### config.mk
export PLATFORM = ihp-sg13g2
export DESIGN_NAME = ram16k_bist
export DESIGN_NICKNAME = d
export VERILOG_FILES = /design/src/rtl/ram16k_bist_pkg.sv /design/src/rtl/bist_addr_counter.sv /design/src/rtl/ram16k_bist.sv
export SDC_FILE = /design/constraint.sdc
export NUM_CORES = 1
export LEC_CHECK = 0
export BUFFER_PORTS_ARGS = -buffer_cell sg13g2_buf_2
export CORE_MARGIN = 22
export CORE_UTILIZATION = 55
export CTS_BUF_LIST = sg13g2_buf_16
export CTS_CLUSTER_DIAMETER = 40
export CTS_CLUSTER_SIZE = 8
export DETAILED_ROUTE_END_ITERATION = 8
export PLACE_DENSITY = 0.8
export SLEW_MARGIN = 20
export SYNTH_ARGS = -nofsm -noshare
export SYNTH_HDL_FRONTEND = slang
export SYNTH_SLANG_ARGS = --single-unit
### constraint.sdc
create_clock -name clk -period 2.1 [get_ports clk]
set_clock_uncertainty 0.1 [all_clocks]
set_input_delay 0.21 -clock clk [delete_from_list [all_inputs] [get_ports clk]]
set_output_delay 0.21 -clock clk [all_outputs]
set_load 0.02 [all_outputs]
### src/rtl/ram16k_bist_pkg.sv
// Shared definitions for the March-test BIST engine: FSM state encodings and
// element direction constants.
package ram16k_bist_pkg;

    typedef enum logic [2:0] {
        StIdle = 3'd0,
        StM0   = 3'd1,
        StM1   = 3'd2,
        StM2   = 3'd3,
        StM3   = 3'd4,
        StDone = 3'd5
    } state_e;

    localparam logic DirUp   = 1'b0;
    localparam logic DirDown = 1'b1;

    function automatic logic is_march(input state_e s);
        return (s == StM0) || (s == StM1) || (s == StM2) || (s == StM3);
    endfunction

endpackage

### src/rtl/bist_addr_counter.sv
// Address counter for the March elements: counts up or down one step per enable,
// loads 0 or DEPTH-1, and flags the last address of the current direction.
module bist_addr_counter
    import ram16k_bist_pkg::*;
#(
    parameter int AW    = 14,
    parameter int DEPTH = 16384
) (
    input  logic          clk,
    input  logic          rst_n,
    input  logic          i_en,
    input  logic          i_dir,
    input  logic          i_load_zero,
    input  logic          i_load_max,
    output logic [AW-1:0] o_count,
    output logic          o_at_end
);

    localparam logic [AW-1:0] LastAddr = AW'(DEPTH - 1);

    logic [AW-1:0] r_count;

    always_ff @(posedge clk or negedge rst_n) begin
        if (!rst_n) begin
            r_count <= '0;
        end else if (i_load_zero) begin
            r_count <= '0;
        end else if (i_load_max) begin
            r_count <= LastAddr;
        end else if (i_en) begin
            r_count <= (i_dir == DirUp) ? r_count + AW'(1) : r_count - AW'(1);
        end
    end

    assign o_count  = r_count;
    assign o_at_end = (i_dir == DirUp) ? (r_count == LastAddr) : (r_count == '0);

endmodule

### src/rtl/ram16k_bist.sv
// March BIST engine for the RAM16K: four elements (w P; r P w ~P; r ~P w P; r P),
// reporting pass or the first failing address and the data read there.
module ram16k_bist
    import ram16k_bist_pkg::*;
#(
    parameter int W     = 16,
    parameter int AW    = 14,
    parameter int DEPTH = 16384
) (
    input  logic          clk,
    input  logic          rst_n,
    input  logic          i_start,
    input  logic [W-1:0]  i_pattern,
    output logic          o_busy,
    output logic          o_done,
    output logic          o_pass,
    output logic          o_fail,
    output logic [AW-1:0] o_fail_addr,
    output logic [W-1:0]  o_fail_data,
    output logic [W-1:0]  o_ram_in,
    output logic [AW-1:0] o_ram_address,
    output logic          o_ram_load,
    input  logic [W-1:0]  i_ram_out
);

    state_e        r_state;
    state_e        w_state_d;
    logic [W-1:0]  r_pattern;
    logic          r_pass;
    logic          r_fail;
    logic [AW-1:0] r_fail_addr;
    logic [W-1:0]  r_fail_data;

    logic [AW-1:0] w_addr;
    logic          w_at_end;
    logic          w_dir;
    logic          w_cnt_en;
    logic          w_ld_zero;
    logic          w_ld_max;
    logic          w_check;
    logic          w_mismatch;
    logic [W-1:0]  w_expect;
    logic          w_accept;

    bist_addr_counter #(
        .AW    (AW),
        .DEPTH (DEPTH)
    ) u_cnt (
        .clk         (clk),
        .rst_n       (rst_n),
        .i_en        (w_cnt_en),
        .i_dir       (w_dir),
        .i_load_zero (w_ld_zero),
        .i_load_max  (w_ld_max),
        .o_count     (w_addr),
        .o_at_end    (w_at_end)
    );

    assign w_accept = (r_state == StIdle) && i_start;

    // Direction and read expectation of the running element.
    always_comb begin
        w_dir    = DirUp;
        w_expect = r_pattern;
        w_check  = 1'b0;
        case (r_state)
            StM1: w_check = 1'b1;
            StM2: begin
                w_dir    = DirDown;
                w_expect = ~r_pattern;
                w_check  = 1'b1;
            end
            StM3: begin
                w_dir   = DirDown;
                w_check = 1'b1;
            end
            default: ;
        endcase
    end

    assign w_mismatch = w_check && (i_ram_out != w_expect);

    always_ff @(posedge clk or negedge rst_n) begin
        if (!rst_n) begin
            r_state <= StIdle;
        end else begin
            r_state <= w_state_d;
        end
    end

    always_comb begin
        w_state_d = r_state;
        w_cnt_en  = 1'b0;
        w_ld_zero = 1'b0;
        w_ld_max  = 1'b0;
        unique case (r_state)
            StIdle: begin
                if (i_start) begin
                    w_state_d = StM0;
                    w_ld_zero = 1'b1;
                end
            end
            StM0: begin
                if (w_at_end) begin
                    w_state_d = StM1;
                    w_ld_zero = 1'b1;
                end else begin
                    w_cnt_en = 1'b1;
                end
            end
            StM1, StM2: begin
                if (w_mismatch) begin
                    w_state_d = StDone;
                end else if (w_at_end) begin
                    w_state_d = (r_state == StM1) ? StM2 : StM3;
                    w_ld_max  = 1'b1;
                end else begin
                    w_cnt_en = 1'b1;
                end
            end
            StM3: begin
                if (w_mismatch || w_at_end) begin
                    w_state_d = StDone;
                end else begin
                    w_cnt_en = 1'b1;
                end
            end
            StDone:  w_state_d = StIdle;
            default: w_state_d = StIdle;
        endcase
    end

    // Only the first mismatch is recorded: the FSM leaves the check states on it.
    always_ff @(posedge clk or negedge rst_n) begin
        if (!rst_n) begin
            r_pattern   <= '0;
            r_pass      <= 1'b0;
            r_fail      <= 1'b0;
            r_fail_addr <= '0;
            r_fail_data <= '0;
        end else if (w_accept) begin
            r_pattern   <= i_pattern;
            r_pass      <= 1'b0;
            r_fail      <= 1'b0;
            r_fail_addr <= '0;
            r_fail_data <= '0;
        end else if (w_mismatch) begin
            r_fail      <= 1'b1;
            r_fail_addr <= w_addr;
            r_fail_data <= i_ram_out;
        end else if ((r_state == StM3) && w_at_end) begin
            r_pass <= 1'b1;
        end
    end

    always_comb begin
        o_ram_in   = '0;
        o_ram_load = 1'b0;
        case (r_state)
            StM0, StM2: begin
                o_ram_in   = r_pattern;
                o_ram_load = 1'b1;
            end
            StM1: begin
                o_ram_in   = ~r_pattern;
                o_ram_load = 1'b1;
            end
            default: ;
        endcase
    end

    assign o_busy        = is_march(r_state);
    assign o_done        = (r_state == StDone);
    assign o_pass        = r_pass;
    assign o_fail        = r_fail;
    assign o_fail_addr   = r_fail_addr;
    assign o_fail_data   = r_fail_data;
    assign o_ram_address = w_addr;

endmodule
==> metrics.txt, run 1 <==
GRT overflow 0; slowest cell delay on critical path 0.24 ns; TritonCTS Sinks 65; n_taps 0; die area 24,500 sq um; Final Instance Area 8530 sq um; htree depth 4; pin count of the biggest net entering global routing 17; worst reg2reg path depth 9; simple-gate area share of the yosys netlist 23.4%; DRT Pass-1 Iters 4; Final WS setup 0.170 ns; PortBufs 99; Total Wirelength 15.1 mm; fin nets 594; Synth Cell Area 6960 sq um; CP Launch Type register; Final Wtd Congestion 0.565; Root Driver buf_16; setup TNS 0 ns; post-synthesis sequential element count 65; Slowest-stage cell, CP a22oi_1; global-route Metal2 utilization 22.0%; Metal3 usage 13.2%; first-pass GRT wire length 23.3 mm; CP Class register to register; Tmin final 1.93 ns; wire per inst 26.5 microns; Critical Path Start r_state[2]; CTS buffer count 17; reg2reg end u_cnt.o_count[13]; DP HPWL 11.6 mm; final core utilization 69.3%; status finished with violations; Residual DRC 0; largest family of logic cells by synthesized area simple AND/OR/NAND/NOR gates; # hold bufs at CTS 0; Yosys Warn Count 1; relative slew slack 86.5%; crit end category register; Post-Syn Area per Cell 15.8 sq um; Synth-to-Final Area Change 22.6%; busiest metal layer after global routing Metal2; failing checks max-fanout violations; Metal4 wire len 439 microns; max-fanout violation count 1; vias post-DR 3,499; clk buf depth 2; Distinct cells, synth 31; fin. max-slew vios 0; ANT cells 0; Hold Vio Cnt, Final 0; filler instances 581; Worst path most repeated cell buf_1; Leak 0.301 uW; R2R Path Start r_state[2]; CP max FO 8; Post-Synthesis Cells 440; Setup crit end u_cnt.o_count[13]; Setup WS pre-CTS 0.197 ns; total power 4480 uW; setup bufs post-CTS 0; RSZ-0062 raised after global routing no; Slew @ Worst Pin 0.340 ns; Detail Route Antenna Nets 0; initial antenna violation count 0; Metal2 WL 7.89 mm; Reg clk slew, reported paths 0.02 ns; die span in x 156 microns; power per cell area 525 nW/um^2; Starting Density 56.5%; initial DRC count 202; # IOs 100; post-synthesis xor/xnor area fraction 4.38%; Worst R2R Setup Slack 0.17 ns; via/cell ratio 6.12; Placed Area 7670 sq um; clock latency reported for the late side of the worst-skew pair 0.21 ns; type of the worst min-delay path input pin to register; post-CTS sizing 0; Metal4 usage in global routing 0.152%; syn nets 475; vias in the first global route 3,550; # rows 29; CTS tree done; Core Box Area 12,300 sq um; share of cells above drive strength 1 21.2%; Compound-Gate Fraction of Synth Area 13.8%; f_max 0.518 GHz; max-cap viol count 0; crit share post-route 91.9%; critical path arrival 1.92 ns; critical-path cell list nand3b_1 -> or3_1 -> or4_1 -> a22oi_1 -> buf_1 -> buf_1 -> nand2b_1 -> nand3_1 -> a21o_1; Setup violations, final 0; mux contribution to synthesized area 4.96%; DR WL Metal3 6.82 mm; Data required, critical path 2.09 ns; peak supply drop 0.0165 V; Die H 156 microns; Total GRT Usage 8.55%; sequential area share after synthesis 45.8%
==> kinds of logic (layout without fill, tap and decap cells) <==
family | count (synthesis) | after routing
xor+xnor | 21 | 21
flops | 65 | 65
simple gates | 190 | 190
buf+inv | 48 | 180
mux | 19 | 19
compound gates | 97 | 97
==> cells in the mapped netlist <==
| cell | number | area [sq um] |
|---|---|---|
| a21o_1 | 14 | 178 |
| buf_8 | 7 | 165 |
| buf_4 | 7 | 102 |
| a21oi_2 | 1 | 14.5 |
| o21ai_1 | 53 | 481 |
| mux2_1 | 19 | 345 |
| nand2b_1 | 9 | 81.6 |
| xnor2_1 | 17 | 247 |
| inv_1 | 3 | 16.3 |
| nor2b_1 | 4 | 36.3 |
| and4_1 | 4 | 58.1 |
| or4_1 | 1 | 14.5 |
| nand2_1 | 91 | 660 |
| nor2_1 | 18 | 131 |
| nor4_2 | 2 | 43.5 |
| buf_1 | 18 | 131 |
| nand3b_1 | 3 | 38.1 |
| nor3_1 | 7 | 63.5 |
| xor2_1 | 4 | 58.1 |
| dfrbpq_1 | 65 | 3180 |
| nand3_1 | 16 | 145 |
| or3_1 | 3 | 38.1 |
| buf_2 | 13 | 118 |
| and3_1 | 4 | 50.8 |
| a22oi_1 | 14 | 152 |
| or2_1 | 8 | 72.6 |
| a21oi_1 | 15 | 136 |
| nor4_1 | 2 | 21.8 |
| nand4_1 | 5 | 54.4 |
| nor2_2 | 1 | 10.9 |
| and2_1 | 12 | 109 |
==> registers in the layout, indices dropped and copies added, names as in the netlist <==
name,count
r_pattern,16
o_fail_addr,14
u_cnt.o_count,14
r_state,3
o_fail,1
o_fail_data,16
o_pass,1
==> routing by layer <==
layer | part of all wire (%) | vias to the layer above
Metal1 | - | 1791
Metal2 | 52 | 1629
Metal3 | 45 | 77
Metal4 | 2.9 | 2
Metal5 | 0.026 | -
==> per-stage QoR <==
step,hold WS (ns),std cells
after detailed placement,0.186,540
after CTS,0.0512,572
after global placement,0.182,540
after global routing,0.0490,572
after floorplan,0.206,440
final,0.0736,572
==> worst min path at each step <==
stage	start	end	slack (ns)	cells after the start
4_1_cts	i_ram_out[13]	o_fail_data[13]	0.05	3
2_1_floorplan	rst_n	o_fail	0.21	0
3_3_place_gp	o_fail_data[7]	o_fail_data[7]	0.18	2
6_report	i_ram_out[13]	o_fail_data[13]	0.07	3
5_1_grt	i_ram_out[13]	o_fail_data[13]	0.05	3
3_5_place_dp	o_fail_data[4]	o_fail_data[4]	0.19	2
==> power breakdown <==
group          switching, uW  internal (uW)
Clock                    470           1190
Sequential               156           1920
Combinational            405            336
Total                   1030           3440
==> final cells by class <==
cell class                 instances  area (sq um)  area share, %
clock inverter                    15          81.6          0.957
inverter                           3          16.3          0.191
timing repair buffer             145          1230           14.5
multi-input combinational        327          3240           38.0
sequential                        65          3180           37.3
clock buffer                      17           771           9.04
==> critical path, delay by kind of cell, from the launching register on <==
kind	cells	cell delay (ns)
AO/OA/AOI/OAI	2	0.36
buffers and inverters	2	0.36
flip-flops	1	0.22
AND/OR/NAND/NOR	5	0.78
==> layout by cell type, fill, tap and decap left out, drive strengths merged <==
| cell | synthesis | final |
|---|---|---|
| or2 | 8 | 8 |
| nand2b | 9 | 9 |
| and2 | 12 | 12 |
| a22oi | 14 | 14 |
| nor3 | 7 | 7 |
| inv | 3 | 18 |
| nand3b | 3 | 3 |
| and3 | 4 | 4 |
| and4 | 4 | 4 |
| or3 | 3 | 3 |
| nand2 | 91 | 91 |
| nor2b | 4 | 4 |
| dfrbpq | 65 | 65 |
| nor4 | 4 | 4 |
| or4 | 1 | 1 |
| nand3 | 16 | 16 |
| xnor2 | 17 | 17 |
| a21oi | 16 | 16 |
| o21ai | 53 | 53 |
| xor2 | 4 | 4 |
| mux2 | 19 | 19 |
| nand4 | 5 | 5 |
| nor2 | 19 | 19 |
| a21o | 14 | 14 |
| buf | 45 | 162 |
Power figures use the tool's default switching activity.
==> run 2: changes to the inputs <==
--- a/config.mk
+++ b/config.mk
@@ -6,6 +6,7 @@
 export NUM_CORES = 1
 export LEC_CHECK = 0
 export BUFFER_PORTS_ARGS = -buffer_cell sg13g2_buf_2
+export CORE_ASPECT_RATIO = 0.5
 export CORE_MARGIN = 22
 export CORE_UTILIZATION = 55
 export CTS_BUF_LIST = sg13g2_buf_16
==> run 2 against run 1 <==
Effect of this change:
- the run still ends with max-fanout violations unresolved
- clock power about the same
- global-route usage down 0.15 points
- non-clock buffer count up 9
- maximum frequency up 0.62%
- first-iteration DRC count up 4.5%
- total power down 0.16%
- highest routed layer is now Metal4
==> metrics.txt, run 2 (synthesis gave the netlist of run 1 again) <==
status finished with violations; failing checks max-fanout violations; Synth-to-Final Area Change 23.6%; n_taps 0; fin nets 603; CTS tree done; f_max 0.521 GHz; vias post-DR 3,506; CP Class register to register; Total Wirelength 15.4 mm; wire per inst 26.6 microns; commonest non-fill, non-tap cell in the layout buf_2; type of the worst min-delay path input pin to register; share of cells above drive strength 1 21.2%; die area 25,100 sq um; register area 3180 sq um; pin count of the biggest net entering global routing 17; R2R Path Start r_state[2]; Leak 0.280 uW; final core utilization 71.6%; reg2reg end o_fail; clock latency reported for the late side of the worst-skew pair 0.22 ns; Residual DRC 0; GRT overflow 0; hold depth 3; crit end category register; fin. max-slew vios 0; initial antenna violation count 0; die span in x 203 microns; crit share post-route 91.4%; Reg clk slew, reported paths 0.02 ns; Core Box Area 12,000 sq um; via/cell ratio 6.03; Final Wtd Congestion 0.549; peak supply drop 0.00806 V; Final WS setup 0.181 ns; clk buf depth 2; Detail Route Antenna Nets 0; most frequent cells in the layout 102 x buf_2, 91 x nand2_1, 65 x dfrbpq_1; Root Driver buf_16; TritonCTS Sinks 65; PortBufs 99; Setup violations, final 0; htree depth 4; first-pass GRT wire length 24.2 mm; RSZ-0062 raised after global routing no; ANT cells 0; setup TNS 0 ns; critical path arrival 1.92 ns; filler instances 551; post-CTS sizing 0; Data required, critical path 2.10 ns; # rows 20; Total GRT Usage 8.40%; Starting Density 57.9%; Hold Vio Cnt, Final 0; power per cell area 520 nW/um^2; vias in the first global route 3,515; Setup WS pre-CTS 0.184 ns; # hold bufs at CTS 0; worst reg2reg path depth 10; initial DRC count 211; Placed Area 7740 sq um; DRT Pass-1 Iters 4; multi-input logic area 3240 sq um; CP Launch Type register; Worst Hold Launch i_ram_out[1]; DP HPWL 12.0 mm; Die H 124 microns; max-cap viol count 0; Slew @ Worst Pin 0.264 ns; CP max FO 8; CTS buffer count 17; relative slew slack 89.5%; max-fanout violation count 1; Hold EP o_fail_data[1]; Worst R2R Setup Slack 0.18 ns; Tmin final 1.92 ns; # IOs 100; Final Instance Area 8600 sq um; setup bufs post-CTS 0
-- run 2: cell types whose count changed in the layout (fill, tap and decap cells not counted), sizes merged --
| cell | before | now |
|---|---|---|
| buf | 162 | 171 |
-- run 2: area by class of cell --
cell class / count / area share, %
flip-flops and latches: 65 / 37.0
clock buffers: 17 / 8.97
clock inverters: 15 / 0.950
multi-input cells: 327 / 37.7
repair buffers: 154 / 15.2
inverters: 3 / 0.190
-- run 2: how the worst max path moves through the flow --
stage                     start               end  slack [ns]  cells after the start
6_report             r_state[2]            o_fail        0.18                     10
5_1_grt            r_pattern[7]  u_cnt.o_count[2]        0.03                      9
4_1_cts              r_state[2]  u_cnt.o_count[2]        0.19                      9
3_5_place_dp       i_ram_out[2]            o_fail        0.18                     11
3_3_place_gp       i_ram_out[2]            o_fail        0.22                     11
2_1_floorplan  u_cnt.o_count[3]  u_cnt.o_count[9]        0.48                     10
-- run 2: metrics by stage --
stage | total power (uW) | hold slack (ns) | std cells
6_report | 4470 | 0.0650 | 581
5_1_grt | 4630 | 0.0451 | 581
4_1_cts | 4490 | 0.0479 | 581
3_5_place_dp | 2830 | 0.186 | 549
3_3_place_gp | 2800 | 0.181 | 549
2_1_floorplan | 2590 | 0.206 | 440
-- run 2: critical path: stages, from the launching register on --
cell	delay (ns)
dfrbpq_1	0.21
nand3b_1	0.20
or3_1	0.18
or4_1	0.16
a22oi_1	0.23
buf_2	0.18
nor2_1	0.06
buf_1	0.16
buf_1	0.17
o21ai_1	0.11
inv_1	0.04
-- run 2: power by group --
| part | switching [uW] | internal [uW] |
|---|---|---|
| registers | 143 | 1920 |
| logic | 410 | 341 |
| clock network | 467 | 1190 |
| total | 1020 | 3450 |
-- run 2: routing by layer --
layer | vias to the layer above | wire length [microns] | global-route usage [%]
Metal4 | 0 | 511 | 0
Metal5 | - | 0 | 0
Metal2 | 1600 | 8240 | 21.8
Metal1 | 1813 | - | -
Metal3 | 93 | 6690 | 12.9
==> run 3: changes to the inputs <==
--- a/config.mk
+++ b/config.mk
@@ -6,9 +6,11 @@
 export NUM_CORES = 1
 export LEC_CHECK = 0
 export BUFFER_PORTS_ARGS = -buffer_cell sg13g2_buf_2
+export CELL_PAD_IN_SITES_DETAIL_PLACEMENT = 0
+export CELL_PAD_IN_SITES_GLOBAL_PLACEMENT = 1
 export CORE_ASPECT_RATIO = 0.5
 export CORE_MARGIN = 22
-export CORE_UTILIZATION = 55
+export CORE_UTILIZATION = 43
 export CTS_BUF_LIST = sg13g2_buf_16
 export CTS_CLUSTER_DIAMETER = 40
 export CTS_CLUSTER_SIZE = 8
==> run 3 against run 2 <==
Effect of this change:
- the run still ends with max-fanout violations unresolved
- routed wire length up 0.27%
- non-clock buffer count is 2 higher
- via count fell by 3.0%
- clock power is essentially flat
- worst hold slack worse by 0.00050 ns
- sequential share of layout area about the same
- critical path type is now register to output pin
- critical endpoint is now o_ram_in[6]
==> metrics.txt, run 3 (synthesis gave the netlist of run 1 again) <==
CP Buf/Inv Count 4; power per cell area 520 nW/um^2; share of cells above drive strength 1 20.6%; Die H 134 microns; fin nets 605; clock latency reported for the late side of the worst-skew pair 0.22 ns; Metal4 usage in global routing 0%; slowest cell delay on critical path 0.29 ns; DP HPWL 12.3 mm; type of the worst min-delay path input pin to register; initial antenna violation count 0; Metal4 wire len 186 microns; CP Class register to output pin; Slowest-stage cell, CP nor2b_1; die area 30,000 sq um; TritonCTS Sinks 65; f_max 0.547 GHz; worst reg2reg path depth 9; Slew @ Worst Pin 0.296 ns; fin. max-slew vios 0; most frequent cells in the layout 99 x buf_2, 91 x nand2_1, 65 x dfrbpq_1; # IOs 100; post-route insts no fill 583; critical-path cell list buf_1 -> nor2b_1 -> buf_1 -> buf_1 -> nand2_1 -> o21ai_1 -> buf_2; failing checks max-fanout violations; htree depth 4; CP max FO 8; Root Driver buf_16; placed cells 551; Reg clk slew, reported paths 0.02 ns; Data required, critical path 1.79 ns; Worst path most repeated cell buf_1; total power 4470 uW; pin count of the biggest net entering global routing 17; n_taps 0; CTS buffer count 17; Metal2 WL 8.55 mm; CTS tree done; Residual DRC 0; Total Wirelength 15.5 mm; via/cell ratio 5.83; status finished with violations; ANT cells 0; crit share post-route 87.0%; Total GRT Usage 6.86%; Detail Route Antenna Nets 0; max-fanout violation count 1; Final Wtd Congestion 0.524; die span in x 224 microns; vias post-DR 3,401; Setup violations, final 0; Tmin final 1.83 ns; # hold bufs at CTS 0; final core utilization 55.1%; clk buf depth 2; Leak 0.495 uW; initial DRC count 135; first-pass GRT wire length 23.1 mm; commonest non-fill, non-tap cell in the layout buf_2; Hold WS 0.0645 ns; busiest metal layer after global routing Metal2; CP Launch Type register; register area 3180 sq um; wire per inst 26.6 microns; critical path arrival 1.52 ns; max-cap viol count 0; Hold Vio Cnt, Final 0; hold depth 3; global-route Metal2 utilization 17.1%; critical path depth 7; RSZ-0062 raised after global routing no; crit end category output pin; post-CTS sizing 0; setup TNS 0 ns; vias in the first global route 3,470; peak supply drop 0.00913 V; setup bufs post-CTS 0; multi-input logic area 3240 sq um; Core Box Area 15,600 sq um; filler instances 874; DR WL Metal3 6.76 mm; relative slew slack 88.2%; # rows 23; GRT overflow 0; Starting Density 44.6%; DRT Pass-1 Iters 4; Synth-to-Final Area Change 23.7%; critical path's top delay family buffers and inverters; Metal3 usage 11.1%; PortBufs 99
run 3: cell count changes in the layout (fill, tap and decap cells not counted), sizes merged:
cell and change:
buf +2
run 3: final timing paths:
kind | start | end | slack [ns]
min in group asynchronous | rst_n | o_fail_addr[12] | 0.14
setup reg to reg | r_pattern[3] | o_fail | 0.28
max in group asynchronous | rst_n | r_pattern[12] | 1.12
setup / recovery | r_state[0] | o_ram_in[6] | 0.27
hold reg to reg | o_fail_data[6] | o_fail_data[6] | 0.19
hold / removal | i_ram_out[8] | o_fail_data[8] | 0.06
run 3: through the flow:
stage | instance area [sq um] | worst slack [ns]
after detailed placement | 7750 | 0.229
after floorplan | 6960 | 0.479
after global placement | 7750 | 0.275
after global routing | 8610 | 0.0888
final | 8610 | 0.273
after CTS | 8610 | 0.209
run 3: worst register-to-register path: cells and delay by family, from the launching register on:
kind / cells / stage delay (ns)
buffers and inverters: 3 / 0.36
AND/OR/NAND/NOR: 3 / 0.53
flip-flops: 1 / 0.22
AO/OA/AOI/OAI: 2 / 0.35
XOR/XNOR: 1 / 0.16
run 3: area by class of cell:
type / count / area share (%)
flip-flops and latches: 65 / 37.0
clock buffers: 17 / 8.96
multi-input cells: 327 / 37.7
inverters: 3 / 0.190
clock inverters: 15 / 0.949
repair buffers: 156 / 15.2
run 3: power by group:
group / switching, uW / internal, uW
registers: 132 / 1920
clock network: 471 / 1190
logic: 419 / 344
run 3: routing by layer:
| layer | vias up | part of all wire [%] |
|---|---|---|
| Metal5 | - | 0 |
| Metal3 | 39 | 44 |
| Metal4 | 2 | 1.2 |
| Metal1 | 1817 | - |
| Metal2 | 1543 | 55 |
